## src/rtl/vector_writeback_if.sv

```systemverilog
// Handshake and register-file write bus between the vector ALU, the writeback
// stage and the vector register file.
interface vector_writeback_if #(
    parameter int LANE_W = 64,
    parameter int LANES  = 16,
    parameter int ADDR_W = 2
);
    localparam int IN_W  = LANES * LANE_W;
    localparam int REG_W = IN_W / 2;

    logic              in_valid;
    logic              in_ready;
    logic [IN_W-1:0]   in_data;
    logic [ADDR_W-1:0] in_dest;
    logic              in_single;
    logic              wr_en;
    logic [ADDR_W-1:0] wr_addr;
    logic [REG_W-1:0]  wr_data;
    logic              done;
    logic              busy;

    modport master (
        output in_valid, in_data, in_dest, in_single,
        input  in_ready, wr_en, wr_addr, wr_data, done, busy
    );

    modport slave (
        input  in_valid, in_data, in_dest, in_single,
        output in_ready, wr_en, wr_addr, wr_data, done, busy
    );
endinterface

```

## src/rtl/vector_writeback.sv

```systemverilog
// Writes one 1024-bit ALU result into the 512-bit vector register file as a
// low-half write followed by an optional high-half write to the next register.
module vector_writeback #(
    parameter int LANE_W = 64,
    parameter int LANES  = 16,
    parameter int REG_W  = 512,
    parameter int ADDR_W = 2
) (
    input  logic           clk,
    input  logic           rst_n,
    vector_writeback_if.slave bus
);
    localparam int IN_W = LANES * LANE_W;

    typedef enum logic [1:0] {
        IDLE  = 2'd0,
        WR_LO = 2'd1,
        WR_HI = 2'd2
    } state_t;

    state_t            state_q;
    logic [REG_W-1:0]  hi_q;
    logic [ADDR_W-1:0] dest_q;
    logic              single_q;
    logic              wr_en_q;
    logic [ADDR_W-1:0] wr_addr_q;
    logic [REG_W-1:0]  wr_data_q;
    logic              done_q;

    logic              transfer_d;
    logic [ADDR_W-1:0] hi_addr_d;

    assign transfer_d = bus.in_valid && (state_q == IDLE);
    assign hi_addr_d  = dest_q + ADDR_W'(1);

    // The low half goes straight into wr_data_q on accept, so only the high
    // half needs to be held for the second write.
    always_ff @(posedge clk or negedge rst_n) begin
        if (!rst_n) begin
            state_q   <= IDLE;
            hi_q      <= '0;
            dest_q    <= '0;
            single_q  <= 1'b0;
            wr_en_q   <= 1'b0;
            wr_addr_q <= '0;
            wr_data_q <= '0;
            done_q    <= 1'b0;
        end else begin
            case (state_q)
                IDLE: begin
                    wr_en_q <= 1'b0;
                    done_q  <= 1'b0;
                    if (transfer_d) begin
                        hi_q      <= bus.in_data[IN_W-1:REG_W];
                        dest_q    <= bus.in_dest;
                        single_q  <= bus.in_single;
                        wr_en_q   <= 1'b1;
                        wr_addr_q <= bus.in_dest;
                        wr_data_q <= bus.in_data[REG_W-1:0];
                        done_q    <= bus.in_single;
                        state_q   <= WR_LO;
                    end
                end
                WR_LO: begin
                    if (single_q) begin
                        wr_en_q <= 1'b0;
                        done_q  <= 1'b0;
                        state_q <= IDLE;
                    end else begin
                        wr_en_q   <= 1'b1;
                        wr_addr_q <= hi_addr_d;
                        wr_data_q <= hi_q;
                        done_q    <= 1'b1;
                        state_q   <= WR_HI;
                    end
                end
                WR_HI: begin
                    wr_en_q <= 1'b0;
                    done_q  <= 1'b0;
                    state_q <= IDLE;
                end
                default: begin
                    wr_en_q <= 1'b0;
                    done_q  <= 1'b0;
                    state_q <= IDLE;
                end
            endcase
        end
    end

    assign bus.in_ready = (state_q == IDLE);
    assign bus.busy     = (state_q != IDLE);
    assign bus.wr_en    = wr_en_q;
    assign bus.wr_addr  = wr_addr_q;
    assign bus.wr_data  = wr_data_q;
    assign bus.done     = done_q;
endmodule
```

## src/flat_wrapper.sv

```systemverilog
// flat-port wrapper written by rule: the top's interface ports become plain ports
module vector_writeback_flat 
#(
    parameter int LANE_W = 64,
    parameter int LANES  = 16,
    parameter int REG_W  = 512,
    parameter int ADDR_W = 2
)
  (clk, rst_n, bus_in_valid, bus_in_data, bus_in_dest, bus_in_single, bus_in_ready, bus_wr_en, bus_wr_addr, bus_wr_data, bus_done, bus_busy);
  vector_writeback_if #(.LANE_W(LANE_W), .LANES(LANES), .ADDR_W(ADDR_W)) bus_i ();
  input  logic clk;
  input  logic rst_n;
  input wire logic [$bits(bus_i.in_valid)-1:0] bus_in_valid;
  input wire logic [$bits(bus_i.in_data)-1:0] bus_in_data;
  input wire logic [$bits(bus_i.in_dest)-1:0] bus_in_dest;
  input wire logic [$bits(bus_i.in_single)-1:0] bus_in_single;
  output wire logic [$bits(bus_i.in_ready)-1:0] bus_in_ready;
  output wire logic [$bits(bus_i.wr_en)-1:0] bus_wr_en;
  output wire logic [$bits(bus_i.wr_addr)-1:0] bus_wr_addr;
  output wire logic [$bits(bus_i.wr_data)-1:0] bus_wr_data;
  output wire logic [$bits(bus_i.done)-1:0] bus_done;
  output wire logic [$bits(bus_i.busy)-1:0] bus_busy;
  assign bus_i.in_valid = bus_in_valid;
  assign bus_i.in_data = bus_in_data;
  assign bus_i.in_dest = bus_in_dest;
  assign bus_i.in_single = bus_in_single;
  assign bus_in_ready = bus_i.in_ready;
  assign bus_wr_en = bus_i.wr_en;
  assign bus_wr_addr = bus_i.wr_addr;
  assign bus_wr_data = bus_i.wr_data;
  assign bus_done = bus_i.done;
  assign bus_busy = bus_i.busy;
  vector_writeback #(.LANE_W(LANE_W), .LANES(LANES), .REG_W(REG_W), .ADDR_W(ADDR_W)) u_core (.clk(clk), .rst_n(rst_n), .bus(bus_i));
endmodule
```

## config.mk

```make
export PLATFORM = asap7
export DESIGN_NAME = vector_writeback_flat
export DESIGN_NICKNAME = d
export VERILOG_FILES = /design/src/rtl/vector_writeback_if.sv /design/src/rtl/vector_writeback.sv /design/src/flat_wrapper.sv
export SDC_FILE = /design/constraint.sdc
export NUM_CORES = 2
export LEC_CHECK = 0
export ABC_AREA = 1
export ABC_CLOCK_PERIOD_IN_PS = 167
export BUFFER_PORTS_ARGS = -buffer_cell BUFx2_ASAP7_75t_R
export CAP_MARGIN = 20
export CORE_AREA = 1 1 51.3 51.5
export CORNER = BC
export CTS_CLUSTER_SIZE = 12
export DETAILED_ROUTE_END_ITERATION = 8
export DIE_AREA = 0 0 52.3 52.5
export PLACE_DENSITY = 0.55
export SLEW_MARGIN = 20
export SYNTH_ARGS = -nofsm -noshare
export SYNTH_HDL_FRONTEND = slang
export SYNTH_SLANG_ARGS = --single-unit
export TNS_END_PERCENT = 30
```

## constraint.sdc

```tcl
# times in ps, capacitances in fF
create_clock -name clk -period 167 [get_ports clk]
set_input_delay 33.4 -clock clk [delete_from_list [all_inputs] [get_ports clk]]
set_output_delay 33.4 -clock clk [all_outputs]
set_load 2 [all_outputs]
```

==> results.md <==
* Outcome: finished with violations
* Failing checks: negative setup slack
* Die ar. at 0.00275 mm^2
* DR pass1 iterations at 7
* Vert. Die Dim at 52.5 um
* Worst-Margin Slew at 148 ps
* Hold WS at 4.57 ps
* CTS root buf: BUFx16f
* I/O pin cnt at 1548
* Post-synthesis cell count at 5620
* Placed cell area at 0.00105 mm^2
* GRT Residual Overflow at 0
* Global Route Usage Sum at 13.8%
* Critical path arrival at 303 ps
* DR DRC count at 0
* Final Hold Fails at 0
* FF/Latch Area at 392 um^2
* Final WS setup at -67.9 ps
* P_leak at 832 nW
* Crit-path cells: BUFx3 > NAND3x2 > BUFx6f > BUFx6f > BUFx12f > BUFx6f > NAND2x1 > OA21x2
* Largest net degree at the start of global routing at 71
* H-tree depth at 3
* Clk_skew at 10.4 ps
* Max incr delay on CP at 42 ps
* Crit path max-delay cell type: DFFASRHQNx1
* Worst min path class: in2reg
* Combinational share of power at 51.7%
* RSZ-0062 raised after global routing: true
* P_sw at 0.0230 W
* Final setup vio count at 1550
* Clock network fraction of design power at 19.4%
* Core Area at 0.00252 mm^2
* Synth top area cells: DFFASRHQNx1 46%, NAND2x1 16%, OAI21x1 14%
* CTS tree: built
* Crit. End Element: flop
* Int Power at 0.0368 W
* Synth warn at 1
* Routed vias/inst at 6.78
* CP Launch Point: u_core.state_q[0]$_DFFE_PN0P_
* Most common cell after layout, fill and taps aside: BUFx2
* Most used cell, CP: BUFx6f
* Routed wire per std cell at 2.83 um
* Initial Utilization at 33.4%
* Area leader, netlist: DFFASRHQNx1
* Core Util, Final at 57.4%
* Vias at 88100
* Max cap viols at 0
* Horiz. Die Dim at 52.3 um
* Synthesis-to-finish area growth at 71.9%
* Clk sink count at 1033
* Net Sw Frac at 38.4%
* First-pass GRT wire length at 45500 um
* Fillers at 11200
* Post-synth top area share at 46.4%
* Row count at 186
* Power Density at 41200 mW/mm^2
* Share of cells above drive strength 1 at 56.6%
* Max-slew violation count at 0
* Final wirelength at 36800 um
* Fmax at 4260 MHz
* Clock-pin slew on the worst setup and hold paths at 11 ps
* Clk buf depth at 3
* Final Cell Area at 0.00145 mm^2
* Flop and latch count out of synthesis at 1033
* Gp weighted congestion at 0.623
* DRT antenna net count at 0
* Flop pwr share at 28.9%
* Relative slew slack at 53.8%
* Area of the mapped netlist at 843 um^2
* Sequential area share after synthesis at 46.4%
* Critical path fanouts, max at 51
* HP Start: bus_in_data[371]
* Footprint of the multi-input gates at 406 um^2
* Startpoint type of the worst setup path: flop
* WS Path Type: reg2reg
* Number of port buffers at 1547
* Worst skew pair latency at 87 ps
* Number of CTS-inserted buffers at 96
* Required time worst endpoint at 235 ps
* Most frequent cells in the layout: 5220 x BUFx2, 1354 x NAND2x1, 1033 x DFFASRHQNx1, 1033 x TIEHIx1, 1029 x OAI21x1
* Peak VDD IR at 18100 uV
* Final period util at 141%
* Min Tclk post-route at 235 ps
* DRT iter0 DRCs at 1840
* Setup Slack @ Placement at -49.9 ps
* Unique masters post-synth at 15
* Final Net Count at 13400
* Vias in the first global route at 68300
* # diodes at 0
* Avg Inst Size Synth at 0.150 um^2
* DP HPWL at 24600 um
* Reg-to-reg startpoint: u_core.state_q[0]$_DFFE_PN0P_
==> per-layer routing <==
| layer | part of all wire, % | track usage, % | wire length [um] |
|---|---|---|---|
| M6 | 0.043 | 0.0474 | 16 |
| M5 | 5.0 | 3.64 | 1840 |
| M4 | 15 | 6.36 | 5580 |
| M2 | 31 | 30.5 | 11400 |
| M3 | 49 | 27.3 | 18000 |
| M7 | 0.082 | 0 | 30 |
==> stage by stage <==
step / total power, W / cells / TNS [ps]
after floorplan: 0.0341 / 6652 / -10908
after CTS: 0.0572 / 10900 / -71546
after global routing: 0.0612 / 13000 / -77940
final: 0.0598 / 13000 / -61544
after global placement: 0.0415 / 8830 / -36363
after detailed placement: 0.0416 / 8830 / -37769
==> kinds of logic after synthesis <==
family	Yosys count	share of synthesized area, %
DFF	1033	46.4
and+or+nand+nor	2062	25.9
AOI/OAI and AO/OA	1543	20.5
other	1	0.00519
buffers and inverters	980	7.18
xor gates and xnor gates	1	0.0190
==> synthesized netlist by cell type <==
library cell  count
AND2x2            1
BUFx2           326
BUFx3            81
BUFx4f           15
BUFx6f           34
DFFASRHQNx1    1033
INVx1           522
INVx2             2
NAND2x1        1545
NAND3x1         514
NAND3x2           2
OA21x2          514
OAI21x1        1029
TIEHIx1           1
XOR2x2            1
==> registers in the layout, summed over array words and instances (netlist names) <==
signal              flops
u_core.single_q         1
u_core.bus.wr_data    512
u_core.dest_q           2
u_core.hi_q           512
u_core.bus.done         1
u_core.bus.wr_addr      2
u_core.state_q          2
u_core.bus.wr_en        1
==> critical path, delay by kind of cell (launching register included) <==
kind,cells,cell delay (ps)
compound gates,1,19
buf+inv,5,88
simple gates,2,39
flops,1,42
==> area by class of cell <==
class	count	share of cell area (%)
clock buffer	98	2.87
clock inverter	5	0.147
inverter	524	1.65
multi-input combinational	3606	28.0
sequential	1033	27.0
tap	560	1.13
tie	1033	3.12
timing repair buffer	6124	36.1
==> path summary, 6_finish.rpt <==
kind | endpoint | cells past startpoint | slack, ps
max in group asynchronous | u_core.bus.wr_data[67]$_DFFE_PN0P_ | 8 | 11
hold reg to reg | u_core.bus.wr_data[35]$_DFFE_PN0P_ | 3 | 41
setup / recovery | u_core.hi_q[27]$_DFFE_PN0P_ | 8 | -68
hold / removal | u_core.bus.wr_data[371]$_DFFE_PN0P_ | 8 | 5
min in group asynchronous | u_core.hi_q[310]$_DFFE_PN0P_ | 6 | 27
setup reg to reg | u_core.hi_q[27]$_DFFE_PN0P_ | 8 | -68
==> power by group through the flow <==
stage | Clock, W | Combinational [W] | Sequential (W)
after floorplan | 0 | 0.0171 | 0.0170
after global routing | 0.0119 | 0.0319 | 0.0175
after detailed placement | 0 | 0.0244 | 0.0173
final | 0.0116 | 0.0309 | 0.0173
after CTS | 0.0116 | 0.0284 | 0.0172
after global placement | 0 | 0.0243 | 0.0172
==> timing repair <==
| item | 4_1_cts | 5_1_grt |
|---|---|---|
| hold buffers | 1825 | 1925 |
| setup endpoints to repair | 1546 | 1550 |
| pin swaps | 261 | 198 |
| setup buffers | 117 | 88 |
| gates cloned | 66 | 49 |
| endpoints found under the hold margin | 1344 | 1024 |
| gates resized for setup | 724 | 311 |
Note: power is estimated with default switching activity, not from simulation.
